File: src/rtl/snake_dir_queue.sv
// Snake direction front end: debounces five buttons, filters turns against the
// queue tail, and holds accepted turns in a small FIFO drained by game ticks.
module snake_dir_queue #(
  parameter int DEB_BITS      = 16,
  parameter int QDEPTH        = 4,
  parameter int ALLOW_REVERSE = 0
) (
  input  logic                     clock,
  input  logic                     reset,
  input  logic                     btn_up,
  input  logic                     btn_down,
  input  logic                     btn_left,
  input  logic                     btn_right,
  input  logic                     btn_pause,
  input  logic                     step,
  output logic [2:0]               dir,
  output logic                     U,
  output logic                     D,
  output logic                     L,
  output logic                     R,
  output logic                     noMove,
  output logic                     paused,
  output logic [$clog2(QDEPTH):0]  q_count,
  output logic                     overflow
);

  localparam int PW = $clog2(QDEPTH);
  localparam int CW = PW + 1;
  localparam logic [CW-1:0] FULL = CW'(QDEPTH);

  localparam logic [2:0] DIR_NONE  = 3'd0;
  localparam logic [2:0] DIR_UP    = 3'd1;
  localparam logic [2:0] DIR_DOWN  = 3'd2;
  localparam logic [2:0] DIR_LEFT  = 3'd3;
  localparam logic [2:0] DIR_RIGHT = 3'd4;

  // Button index: 0 up, 1 down, 2 left, 3 right, 4 pause.
  logic [4:0]          rawBtn;
  logic [4:0]          syncA;
  logic [4:0]          syncB;
  logic [4:0]          debState;
  logic [4:0]          pressEvt;
  logic [DEB_BITS-1:0] debCnt [5];

  logic [2:0]    qMem [QDEPTH];
  logic [PW-1:0] rdPtr;
  logic [PW-1:0] wrPtr;
  logic [CW-1:0] qCount;

  logic [2:0] cand;
  logic [2:0] oppCand;
  logic [2:0] tail;
  logic [2:0] headDir;
  logic       accept;
  logic       full;
  logic       doPop;
  logic       doPush;

  assign rawBtn  = {btn_pause, btn_right, btn_left, btn_down, btn_up};
  assign q_count = qCount;

  always_ff @(posedge clock) begin
    if (reset) begin
      syncA    <= '0;
      syncB    <= '0;
      debState <= '0;
      pressEvt <= '0;
      for (int i = 0; i < 5; i++) begin
        debCnt[i] <= '0;
      end
    end else begin
      syncA <= rawBtn;
      syncB <= syncA;
      for (int i = 0; i < 5; i++) begin
        pressEvt[i] <= 1'b0;
        if (syncB[i] == debState[i]) begin
          debCnt[i] <= '0;
        end else if (debCnt[i] == '1) begin
          debState[i] <= ~debState[i];
          debCnt[i]   <= '0;
          pressEvt[i] <= ~debState[i];
        end else begin
          debCnt[i] <= debCnt[i] + DEB_BITS'(1);
        end
      end
    end
  end

  // The tail is judged before any same-cycle pop, so a pop never unblocks a reversal.
  always_comb begin
    cand = DIR_NONE;
    if (pressEvt[0]) begin
      cand = DIR_UP;
    end else if (pressEvt[1]) begin
      cand = DIR_DOWN;
    end else if (pressEvt[2]) begin
      cand = DIR_LEFT;
    end else if (pressEvt[3]) begin
      cand = DIR_RIGHT;
    end

    case (cand)
      DIR_UP:    oppCand = DIR_DOWN;
      DIR_DOWN:  oppCand = DIR_UP;
      DIR_LEFT:  oppCand = DIR_RIGHT;
      DIR_RIGHT: oppCand = DIR_LEFT;
      default:   oppCand = DIR_NONE;
    endcase

    tail    = (qCount != '0) ? qMem[wrPtr - PW'(1)] : dir;
    headDir = qMem[rdPtr];
    full    = (qCount == FULL);
    doPop   = step && !paused && (qCount != '0);

    accept = (cand != DIR_NONE) && !paused && (cand != tail);
    if (ALLOW_REVERSE == 0 && tail != DIR_NONE && tail == oppCand) begin
      accept = 1'b0;
    end

    doPush = accept && (!full || doPop);
  end

  always_ff @(posedge clock) begin
    if (reset) begin
      rdPtr  <= '0;
      wrPtr  <= '0;
      qCount <= '0;
      for (int i = 0; i < QDEPTH; i++) begin
        qMem[i] <= DIR_NONE;
      end
    end else begin
      if (doPush) begin
        qMem[wrPtr] <= cand;
        wrPtr       <= wrPtr + PW'(1);
      end
      if (doPop) begin
        rdPtr <= rdPtr + PW'(1);
      end
      if (doPush && !doPop) begin
        qCount <= qCount + CW'(1);
      end else if (doPop && !doPush) begin
        qCount <= qCount - CW'(1);
      end
    end
  end

  always_ff @(posedge clock) begin
    if (reset) begin
      dir      <= DIR_NONE;
      U        <= 1'b0;
      D        <= 1'b0;
      L        <= 1'b0;
      R        <= 1'b0;
      noMove   <= 1'b1;
      paused   <= 1'b0;
      overflow <= 1'b0;
    end else begin
      overflow <= accept && full && !doPop;
      if (pressEvt[4]) begin
        paused <= ~paused;
      end
      if (doPop) begin
        dir    <= headDir;
        U      <= (headDir == DIR_UP);
        D      <= (headDir == DIR_DOWN);
        L      <= (headDir == DIR_LEFT);
        R      <= (headDir == DIR_RIGHT);
        noMove <= (headDir == DIR_NONE);
      end
    end
  end

endmodule

File: config.mk
export PLATFORM = asap7
export DESIGN_NAME = snake_dir_queue
export DESIGN_NICKNAME = d
export VERILOG_FILES = /design/src/rtl/snake_dir_queue.sv
export SDC_FILE = /design/constraint.sdc
export NUM_CORES = 1
export LEC_CHECK = 0
export ABC_AREA = 0
export BUFFER_PORTS_ARGS = -buffer_cell BUFx2_ASAP7_75t_R
export CORE_UTILIZATION = 62
export CORNER = BC
export DETAILED_ROUTE_END_ITERATION = 16
export PLACE_DENSITY_LB_ADDON = 0.12
export SETUP_SLACK_MARGIN = 50.0
export SLEW_MARGIN = 40
export SYNTH_ARGS = -nofsm -noshare
export SYNTH_HDL_FRONTEND = slang
export SYNTH_SLANG_ARGS = --single-unit
File: constraint.sdc
# times in ps, capacitances in fF
create_clock -name clock -period 360 [get_ports clock]
set_clock_uncertainty 20 [all_clocks]
set_input_delay 72 -clock clock [delete_from_list [all_inputs] [get_ports clock]]
set_output_delay 72 -clock clock [all_outputs]
set_load 3 [all_outputs]
# ---- Yosys cells after proc, flatten, opt, wreduce, memory -nomap -nowiden
# Memories as Yosys holds them, arrays and structs flattened. A register that Yosys moved wholly into a read port is not among the register bits.
# Cells that the tools add are included.
dict set report totals {
  reg_bits 37
  mem_bits_rw 92
  output_inout_bits 13
  wordCells 207
  mem_count 2
}
# name words word_bits read_ports rd_ports_with_merged_regs write_ports line
set memory_table {}
lappend memory_table {debCnt 5 16 5 0 5 43} ;# logic [DEB_BITS-1:0] debCnt [5];
lappend memory_table {qMem 4 3 2 1 4 45} ;# logic [2:0] qMem [QDEPTH];
dict set report op_classes {
  addsub 10
  eq_ne 21
  n_mux 89
  n_bitwise 31
  reduce_logical 31
}
# op n
set ops {}
lappend ops {{$mux 16} 15}
lappend ops {{$add 16x1->16 const B} 5}
lappend ops {{$eq 16x16->1 const B} 5}
lappend ops {{$mux 1} 62}
lappend ops {{$mux 3} 8}
lappend ops {{$reduce_or 3->1} 6}
lappend ops {{$not 1->1} 16}
lappend ops {{$or 1x1->1} 15}
lappend ops {{$eq 3x2->1 const B} 4}
lappend ops {{$pmux 3 s4} 1}
lappend ops {{$logic_and 1x1->1} 10}
lappend ops {{$reduce_and 2->1} 5}
lappend ops {{$eq 3x3->1 const B} 3}
lappend ops {{$reduce_bool 3->1} 3}
lappend ops {{$eq 3x1->1 const B} 2}
lappend ops {{$mux 2} 3}
lappend ops {{$eq 1x1->1} 5}
lappend ops {{$add 2x1->2 const B} 2}
lappend ops {{$logic_not 1->1} 4}
lappend ops {{$add 3x1->3 const B} 1}
lappend ops {{$eq 3x3->1} 1}
lappend ops {{$logic_not 3->1} 1}
lappend ops {{$ne 3x3->1} 1}
lappend ops {{$sub 3x1->3 const B} 1}
lappend ops {{3 further kinds} 3}

# ---- Logic depth before layout (Yosys ltp)
# Gate-level depths: netlist (run 1).
dict set report logic_depth {
  ltp_word 15
  depth_mapped 12
  ltp_nobuf 8
}

# ---- Worst setup path before layout (run 1)
# No wires, ideal clock.
dict set report synth_timing {
  path_type {reg-to-reg}
  start {memory debCnt[1][0]}
  end {memory debCnt[1][0]}
  setup_ps 6.9
  arrival_time_ps 289.3
  t_required_ps 333.1
  slack_ps 43.8
  stages_incl_launch_ff 9
  period_less_slack_ps 316.2
  cell_sequence {DFFHQNx1 OR5x1 OR3x2 OR4x2 OR3x2 OR4x2 OA211x2 BUFx6f AND2x2}
}
# element line
set synth_lines {}
lappend synth_lines {{start, declared} 43}

==> results of run 1 <==
## cell usage after synthesis (all sizes together) (16+ instances only)
cell,count,area share
AND2,38,0.050
AND3,66,0.074
BUF,20,0.022
DFFHQN,131,0.45
INV,50,0.026
NAND2,64,0.066
NOR2,23,0.024
OA211,24,0.033
OAI21,19,0.026
OR2,18,0.019
OR3,33,0.037
OR4,16,0.020
XOR2,23,0.044
## metal layers
layer  vias up  share of wire  track usage
M7           -              0            0
M6           0              0            0
M5           0          0.020       0.0286
M4          31          0.065       0.0390
M3         173           0.50        0.178
M2        2881           0.42        0.205
M1        2169              -            -
## metrics by stage
stage	instances	hold slack [ps]	total power, W	utilization	worst slack, ps
5_1_grt	753	8.35	0.00136	0.730	50.0
3_3_place_gp	684	13.0	0.000680	0.659	38.0
3_5_place_dp	684	13.2	0.000682	0.659	33.8
4_1_cts	730	0.179	0.00134	0.715	49.3
2_1_floorplan	596	12.8	0.000675	-	46.2
6_report	753	12.5	0.00133	0.730	54.8
## layout by cell type (no fill, tap or decap), drive strengths merged, types with 6 or more instances in the layout
master,instances
DFFHQN,131
BUF,81
AND3,66
NAND2,64
INV,57
AND2,38
OR3,33
OA211,29
XOR2,23
NOR2,23
OAI21,19
OR2,18
OR4,16
OA21,15
AOI21,11
OR5,10
AO21,10
AOI211,6
## state kept, by name (all words and copies together) (netlist names), 2 cells and up, named ones only
register,cells
pressEvt,5
debCnt,80
dir,3
qMem,12
syncB,5
q_count,3
syncA,5
debState,5
rdPtr,2
wrPtr,2
## logic make-up after synthesis
group,count (synthesis),synth area share
AO/OA/AOI/OAI,91,0.131
buffers and inverters,70,0.0480
XOR/XNOR,28,0.0532
flip-flops,131,0.453
AND/OR/NAND/NOR,276,0.315
## path summary, 6_finish.rpt
path,start,endpoint,slack [ps],cells past startpoint
worst max-delay path,debCnt[4][3],debCnt[4][7],55,7
worst min-delay path,btn_right,syncA[3],13,3
worst max register to register,debCnt[4][3],debCnt[4][7],55,7
worst min register to register,syncA[3],syncB[3],13,1
## power by group through the flow
stage	Sequential, W	Clock [W]	Combinational (W)
after floorplan	0.000583	0	0.0000924
after global placement	0.000584	0	0.0000963
after detailed placement	0.000584	0	0.0000976
after CTS	0.000567	0.000669	0.000102
after global routing	0.000567	0.000688	0.000107
final	0.000567	0.000664	0.000103
## tightest hold or removal path, stage by stage
cell and delay, ps:
BUFx2 10, BUFx2 12, AND2x2 12
## final cells by class
type | instances | area share
Timing Repair Buffer | 56 | 0.0472
Clock inverter | 7 | 0.00683
Tap cell | 84 | 0.0255
Inverter | 50 | 0.0228
Sequential cell | 131 | 0.398
Clock buffer | 25 | 0.0546
Multi-Input combinational cell | 400 | 0.445
## repair_timing
item,CTS,global route
gates cloned,5,0
gates resized for setup,3,1
pin swaps,3,8
hold buffers,0,5
endpoints found under the setup margin,92,34
hold endpoints to repair,0,5
setup buffers,9,18
==> results.md, run 1 <==
* Cells after synthesis at 596
* Initial Util at 0.641
* 1st-iter DRT viols at 114
* Post-DP Area at 86.8 um2
* Syn nets at 604
* Max cap viols at 0
* # fillers at 611
* Post-route ant nets at 0
* Via count at 5254
* Htree depth at 4
* RSZ-0062 raised after global routing: false
* # nets final at 664
* Vias per cell at 6.98
* Final slew viol count at 0
* Die span in x at 13.7 um
* DRC violations left at 0
* WP data required at 396 ps
* Post-synthesis register bit count at 131
* Worst-Skew Late Latency at 63 ps
* Root Buffer: BUFx4
* Share of the yosys chip area belonging to registers at 0.453
* GP Congestion at 0.558
* P&R area growth vs syn at 13.9%
* Final Hold Vio Count at 0
* Area of the multi-input gates at 42.8 um2
* GRT overflow at 0
* Cell internal pwr at 0.00103 W
* Final-report setup violation count at 0
* CTS tree: done
* M2 WL at 556 um
* Port bufs at 20
* Family with the most delay on the worst path: simple AND/OR/NAND/NOR gates
* Least-Margin Pin Slew at 92.5 ps
* Status: finished clean
* Clock power share at 0.498
* Mapped cell area at 84.4 um2
* Pwr/cell area at 13900 mW/mm2
* WL M3 at 659 um
* Worst path bufs/invs at 0
* CTS Sinks at 131
* Leak pwr at 65.7 nW
* Normalized max-slew margin at 0.711
* Register Area at 38.2 um2
* Ant diodes at 0
* Die area at 187 um2
* Reg clk slew, reported paths at 11 ps
* Final min period at 305 ps
* Worst-case clock buffer depth at 2
* Die height at 13.7 um
* CP startpoint kind: register
* Area of the core at 132 um2
* Drt first pass iters at 4
* Top FF cell, synth: DFFHQNx1
* Post-layout instance area at 96.1 um2
* Critical Path AT at 341 ps
* P_sw at 0.000304 W
* Cell row count at 42
* Delay of the slowest cell on the worst path at 41 ps
* # IOs at 21
* Mean Syn Cell Area at 0.142 um2
* Peak VDD IR at 5830 uV
* Crit Path Class: register to register
* Share of layout cells above drive strength 1 at 0.410
* Critical path peak fanout at 8
* Net Sw Frac at 0.228
* Synth cell types at 33
* Total Negative Setup Slacks at 0 ps
* First-pass GRT wire length at 2180 um
* CP max-delay cell: OR4x2
* HP Class: input port to register
* WL M4 at 87 um
* DRT Wirelength at 1330 um
* Crit. End Element: register
* CTS Buf Count at 17
* Most used cell along the critical path: OR3x2
* DPL Wire Length at 838 um
* Asr flop ratio synth at 0
* Crit path cell chain: OR5x1 -> OR3x2 -> OR4x1 -> OR3x2 -> OR4x2 -> OA211x2 -> AND2x4
* Drt wl/cell at 1.77 um
* Sequential share of power at 0.425
* Yosys warns at 1
* GRT Overall Usage at 0.0918
* Final worst-path cycle share at 0.848
* Pin count of the biggest net entering global routing at 29
* Combinational share of power at 0.077
* Max Fclk at 3.28 GHz
* Vias in the first global route at 4898
No activity file was read; power rests on OpenSTA's default activity.
==> run 2: changes to the inputs <==
- ABC_AREA: 0 -> 1
- clock period: 360 -> 297 ps (I/O delays scaled with it)
==> run 2 against run 1 <==
Compared with the run above:
- global-route usage shrank 0.31 points
- largest cell class unchanged
- sequential share of layout area shrank 7.4 points
- critical endpoint is now wrPtr[1]
- cell count grew 28%
- count of clock-buffer cells in the layout shrank 4
- setup slack lost 44 ps
==> results.md, run 2 <==
* Share of layout cells above drive strength 1 at 0.434 (+0.0247)
* Status: finished clean
* # nets final at 870 (+31%)
* Peak VDD IR at 6300 uV (+8.1%)
* Worst r2r dst: wrPtr[1]
* Critical path peak fanout at 8 (unchanged)
* Post-route ant nets at 0 (unchanged)
* RR Startpoint: q_count[0]
* Final slew viol count at 0 (unchanged)
* CP startpoint kind: register
* Least-Margin Pin Slew at 63.0 ps (-29.4 ps)
* Top FF cell, synth: DFFHQNx1
* Final Hold Vio Count at 0 (unchanged)
* Asr flop ratio synth at 0 (unchanged)
* Synth top area share at 0.404 (-0.0487)
* Most frequent cells in the layout: 131 x DFFHQNx1, 108 x INVx1, 106 x BUFx3
* Htree depth at 4 (unchanged)
* Commonest non-fill, non-tap cell in the layout: DFFHQNx1
* Drt wl/cell at 1.56 um (-12%)
* Mean Syn Cell Area at 0.134 um2 (-5.3%)
* GRT overflow at 0 (unchanged)
* Max Fclk at 3.49 GHz (+6.6%)
* Area of the core at 150 um2 (+14%)
* Normalized max-slew margin at 0.803 (+0.0919)
* Largest area contributor in the netlist: DFFHQNx1
* Critical Path AT at 318 ps (-23 ps)
* Port bufs at 20 (unchanged)
* # IOs at 21 (unchanged)
* Pin count of the biggest net entering global routing at 26 (-10%)
* Post-synthesis register bit count at 131 (unchanged)
* WP data required at 329 ps (-67 ps)
* Die span in x at 14.4 um (+5.0%)
* DRC violations left at 0 (unchanged)
* P_sw at 0.000669 W (+120%)
* Ant diodes at 0 (unchanged)
* Most frequent cell after synthesis: DFFHQNx1
* Worst Setup EP: wrPtr[1]
* Combinational share of power at 0.269 (+0.192)
* Worst-case clock buffer depth at 2 (unchanged)
* Root Buffer: BUFx4
* 1st-iter DRT viols at 81 (-29%)
* Share of the yosys chip area belonging to registers at 0.404 (-0.0487)
* Cell internal pwr at 0.00148 W (+44%)
* Worst-Skew Late Latency at 63 ps (about the same)
* Commonest cells in the netlist: 131 x DFFHQNx1, 111 x INVx1, 85 x NOR2x1
* Most flops, register: debCnt
* Synth cell types at 42 (+27%)
* Sequential share of power at 0.347 (-0.078)
* GP Congestion at 0.543 (-2.7%)
* RSZ-0062 raised after global routing: true
* Final min period at 286 ps (-18.8 ps)
* CTS Buf Count at 17 (unchanged)
* DRT Wirelength at 1510 um (+13%)
* Vias per cell at 6.02 (-14%)
* CTS Sinks at 131 (unchanged)
* Leading cell types by total area after synthesis: DFFHQNx1 40%, NOR2x1 7.9%, NAND2x1 6.8%, XOR2x2 5.6%, NOR2x2 5.4%
* Critical path startpoint: q_count[0]
* Largest regs: debCnt x80, qMem x12
* Yosys warns at 1 (unchanged)
* CTS tree: done
* Post-layout util at 0.789 (+0.0595)
* HP Class: input port to register
* Overall Power at 0.00215 W (+61%)
* Leak pwr at 83.9 nW (+28%)
* Total Negative Setup Slacks at 0 ps (unchanged)
* GRT Overall Usage at 0.0887 (-0.00313)
* Drt first pass iters at 6 (+2)
* Vias in the first global route at 5721 (+17%)
* DPL Wire Length at 979 um (+17%)
* Setup slack, reg-to-reg at 11 ps (-44 ps)
* Final-report setup violation count at 0 (unchanged)
* Delay of the slowest cell on the worst path at 40 ps (about the same)
* Net Sw Frac at 0.311 (+0.0833)
* Max cap viols at 0 (unchanged)
* Clock power share at 0.385 (-0.113)
* Die area at 206 um2 (+10%)
* Final worst-path cycle share at 0.964 (+0.116)
* Syn nets at 713 (+18%)
* Initial Util at 0.632 (-0.00883)
* Crit path cell chain: AND2x4 -> NAND2x2 -> INVx2 -> NAND2x1 -> OAI21x1 -> XOR2x1 -> OAI21x1 -> NOR2x2 -> NOR2x2 -> NAND2x2 -> BUFx3 -> OR2x2 -> NAND2x1 -> AND2x2
* Mapped cell area at 94.6 um2 (+12%)
* Via count at 5806 (+11%)
* Crit Path Class: register to register
* Pwr/cell area at 18200 mW/mm2 (+31%)
* Die height at 14.4 um (+5.0%)
* P&R area growth vs syn at 24.9%
* Crit. End Element: register
* Cells after synthesis at 705 (+18%)
* R2R depth at 14 (+7)
* Reg clk slew, reported paths at 12 ps (about the same)
* First-pass GRT wire length at 2430 um (+11%)
* Cell row count at 45 (+7.1%)
* Max FFs per register at 80 (unchanged)
* CP max-delay cell: DFFHQNx1
[run 2: cell types whose count changed after synthesis, sizes merged, moves of 7 or more]
cell   delta
AND3     -34
NAND2    +16
XOR2     +12
INV      +65
XNOR2    +12
OR2      -16
NOR3     +11
NAND3     +7
OR3      -31
OA211    -22
OR4       -8
OR5       -9
AO21     +17
NOR2     +97
[run 2: metrics by stage]
| stage | area [um2] | hold WS (ps) | setup WS (ps) | std cells |
|---|---|---|---|---|
| 2_1_floorplan | 95.5 | 12.8 | 4.63 | 705 |
| 3_3_place_gp | 99.6 | 12.9 | 7.18 | 820 |
| 3_5_place_dp | 99.6 | 13.1 | 1.38 | 820 |
| 4_1_cts | 113 | 0.00139 | 11.8 | 923 |
| 5_1_grt | 118 | 9.40 | 1.14 | 965 |
| 6_report | 118 | 10.2 | 10.7 | 965 |
[run 2: timing repair]
action                     CTS  global route
resized for setup           22            17
hold buffers                 7             4
hold endpoints to repair     9             4
pin swaps                   63            45
setup endpoints to repair  106           105
setup buffers               61            38
gates cloned                 3             0
[run 2: area by class of cell]
type                       count  area [um2]
multi-input combinational    444        51.3
sequential                   131        38.2
fill                         633        31.5
timing repair buffer         153        14.0
inverter                     115        5.23
clock buffer                  21        4.91
tap                           90        2.62
clock inverter                11        1.81
[run 2: power groups by stage]
| stage | Combinational [W] | Clock (W) | Sequential, W |
|---|---|---|---|
| global placement | 0.000527 | 0 | 0.000766 |
| detailed placement | 0.000533 | 0 | 0.000767 |
| CTS | 0.000564 | 0.000831 | 0.000746 |
| finish | 0.000578 | 0.000827 | 0.000745 |
| global route | 0.000606 | 0.000856 | 0.000746 |
| floorplan | 0.000478 | 0 | 0.000758 |
[run 2: logic make-up (layout without fill, tap and decap cells)]
group,Yosys count,in the layout,share of synthesized area
simple gates,312,312,0.340
flops,131,131,0.404
buf+inv,130,300,0.0777
compound gates,80,80,0.0902
xor+xnor,52,52,0.0885
[run 2: worst min-delay path by stage]
stage / depth (start not counted) / to / start / slack (ps)
floorplan: 1 / syncB[0] / syncA[0] / 13
global placement: 1 / syncB[0] / syncA[0] / 13
detailed placement: 1 / syncB[2] / syncA[2] / 13
CTS: 3 / syncA[0] / btn_up / 0.001
global route: 3 / syncB[2] / reset / 9
finish: 3 / syncB[2] / reset / 10
[run 2: critical path, delay by kind of cell, from the launching register on]
family / cells / cell delay [ps]
buffers and inverters: 2 / 31
XOR/XNOR: 1 / 24
flip-flops: 1 / 40
AO/OA/AOI/OAI: 2 / 30
AND/OR/NAND/NOR: 9 / 125
[run 2: layer usage]
layer	track usage	routed length (um)	up-vias
M1	-	-	2489
M2	0.177	564	3123
M3	0.200	852	162
M4	0.0278	70	32
M5	0.0212	21	0
M6	0	0	0
M7	0	0	-
==> run 3: changes to the inputs <==
- CORE_UTILIZATION: 62 -> 60
==> run 3 against run 2 <==
Compared with the run above:
- die area rose by 2.9%
- first-iteration DRC count shrank 19%
- cell count fell by 1.5%
- sequential power about the same
- critical path type unchanged
- global-route usage fell by 0.064 points
- register-to-register slack got worse by 6 ps
- highest routed layer unchanged
- fmax down 2.1%
- largest power group is now registers
- final area down 1.6%
- setup slack got worse by 6.2 ps
- core utilization down 4.2 points
==> results.md, run 3 (synthesis gave the netlist of run 2 again) <==
* WP data required at 331 ps (+3 ps)
* Commonest non-fill, non-tap cell in the layout: DFFHQNx1
* Final worst-path cycle share at 0.985 (+0.0208)
* Ant diodes at 0 (unchanged)
* RSZ-0062 raised after global routing: true
* # IOs at 21 (unchanged)
* Root Buffer: BUFx4
* Final slew viol count at 0 (unchanged)
* Vias per cell at 6.03 (+0.21%)
* Via count at 5734 (-1.2%)
* Final min period at 293 ps (+6.17 ps)
* DPL Wire Length at 977 um (-0.28%)
* 1st-iter DRT viols at 66 (-19%)
* Max Fclk at 3.42 GHz (-2.1%)
* Clock power share at 0.345 (-0.040)
* P&R area growth vs syn at 22.9%
* GRT Overall Usage at 0.0880 (-0.000643)
* Hold Slack at 4.22 ps (-6.02 ps)
* Reg clk slew, reported paths at 11 ps (about the same)
* CTS tree: done
* Largest regs: debCnt x80, qMem x12
* CTS Buf Count at 17 (unchanged)
* Drt wl/cell at 1.54 um (-1.4%)
* Final-report setup violation count at 0 (unchanged)
* Leak pwr at 81.9 nW (-2.4%)
* GRT overflow at 0 (unchanged)
* CP max-delay cell: DFFHQNx1
* Overall Power at 0.00211 W (-2.1%)
* Vias in the first global route at 5619 (-1.8%)
* Peak VDD IR at 6290 uV (-0.12%)
* Normalized max-slew margin at 0.797 (-0.00604)
* Critical path peak fanout at 8 (unchanged)
* Crit Path Class: register to register
* Crit path cell chain: BUFx6f -> BUFx3 -> NAND3x1 -> NAND3x1 -> OAI21x1 -> XOR2x2 -> NAND2x1 -> OAI21x1 -> NOR2x2 -> NAND2x2 -> OA21x2 -> AND2x4 -> NOR2x2
* Pin count of the biggest net entering global routing at 23 (-12%)
* Share of layout cells above drive strength 1 at 0.441 (+0.00692)
* Worst-Skew Late Latency at 65 ps (about the same)
* Die height at 14.6 um (+1.4%)
* Least-Margin Pin Slew at 65.0 ps (+1.93 ps)
* Cell internal pwr at 0.00149 W (+0.28%)
* Port bufs at 20 (unchanged)
* Most frequent cells in the layout: 131 x DFFHQNx1, 105 x INVx1, 94 x BUFx3
* HP Class: input port to register
* First-pass GRT wire length at 2430 um (+0.12%)
* Worst-case clock buffer depth at 2 (unchanged)
* Max cap viols at 0 (unchanged)
* Most flops, register: debCnt
* Die span in x at 14.6 um (+1.4%)
* Max FFs per register at 80 (unchanged)
* Htree depth at 4 (unchanged)
* Status: finished clean
* Net Sw Frac at 0.294 (-0.0167)
* Family with the most delay on the worst path: simple AND/OR/NAND/NOR gates
* Drt first pass iters at 4 (-2)
* Worst path bufs/invs at 2 (unchanged)
* Post-route ant nets at 0 (unchanged)
* CP startpoint kind: register
* GP Congestion at 0.552 (+1.8%)
* DRC violations left at 0 (unchanged)
* Initial Util at 0.608 (-0.0244)
* CTS Sinks at 131 (unchanged)
* Final Hold Vio Count at 0 (unchanged)
* Delay of the slowest cell on the worst path at 37 ps (-3 ps)
* Combinational share of power at 0.302 (+0.033)
* Sequential share of power at 0.353 (+0.006)
* Area of the core at 156 um2 (+4.0%)
* Crit. End Element: register
* DRT Wirelength at 1470 um (-2.8%)
* # nets final at 857 (-1.5%)
* Die area at 212 um2 (+2.9%)
* Pwr/cell area at 18100 mW/mm2 (-0.54%)
* Critical Path AT at 327 ps (+9 ps)
* Cell row count at 46 (+2.2%)
* P_sw at 0.000620 W (-7.3%)
-- run 3: power by group through the flow --
stage / clock (W) / combinational (W) / sequential (W)
2_1_floorplan: 0 / 0.000478 / 0.000758
3_5_place_dp: 0 / 0.000543 / 0.000764
4_1_cts: 0.000731 / 0.000588 / 0.000745
6_report: 0.000726 / 0.000635 / 0.000744
5_1_grt: 0.000755 / 0.000664 / 0.000745
3_3_place_gp: 0 / 0.000539 / 0.000763
-- run 3: final timing paths --
| kind | to | cells past startpoint | from | slack, ps |
|---|---|---|---|---|
| worst min-delay path | syncA[1] | 3 | btn_down | 4 |
| worst max-delay path | qMem[3][1] | 13 | wrPtr[0] | 4 |
| worst max register to register | qMem[3][1] | 13 | wrPtr[0] | 4 |
| worst min register to register | syncB[0] | 1 | syncA[0] | 10 |
-- run 3: layout make-up --
cell class / instances / area (um2)
multi-input combinational: 444 / 51.9
fill: 707 / 39.3
sequential: 131 / 38.2
timing repair buffer: 140 / 13.0
inverter: 115 / 5.29
clock buffer: 28 / 5.12
tap: 92 / 2.68
clock inverter: 1 / 0.0729
-- run 3: what timing repair did --
item	CTS	global route
pin swaps	69	61
gates resized for setup	42	17
endpoints found under the hold margin	5	2
setup endpoints to repair	104	107
setup buffers	53	33
gates cloned	3	0
hold buffers	7	2
-- run 3: stage by stage --
stage                     setup slack, ps  cell area, um2  utilization  instances  TNS [ps]
after floorplan                      4.63            95.5            -        705         0
after global placement               2.23            99.7        0.641        824         0
after detailed placement            -1.93            99.7        0.641        824     -3.27
after CTS                            8.71             112        0.723        916         0
after global routing                -2.20             116        0.747        951     -2.37
final                                4.49             116        0.747        951         0
-- run 3: per-layer routing --
layer  global-route usage  share of wire  wire length (um)  up-vias
M4                 0.0300          0.057                84       27
M3                  0.185           0.52               768      173
M1                      -              -                 -     2461
M7                      0              0                 0        -
M2                  0.188           0.40               589     3073
M5                 0.0225          0.016                23        0
M6                      0              0                 0        0
-- run 3: tightest hold or removal path, cell delays in order --
cell and delay, ps:
BUFx2 11, BUFx2 12, AND2x2 13
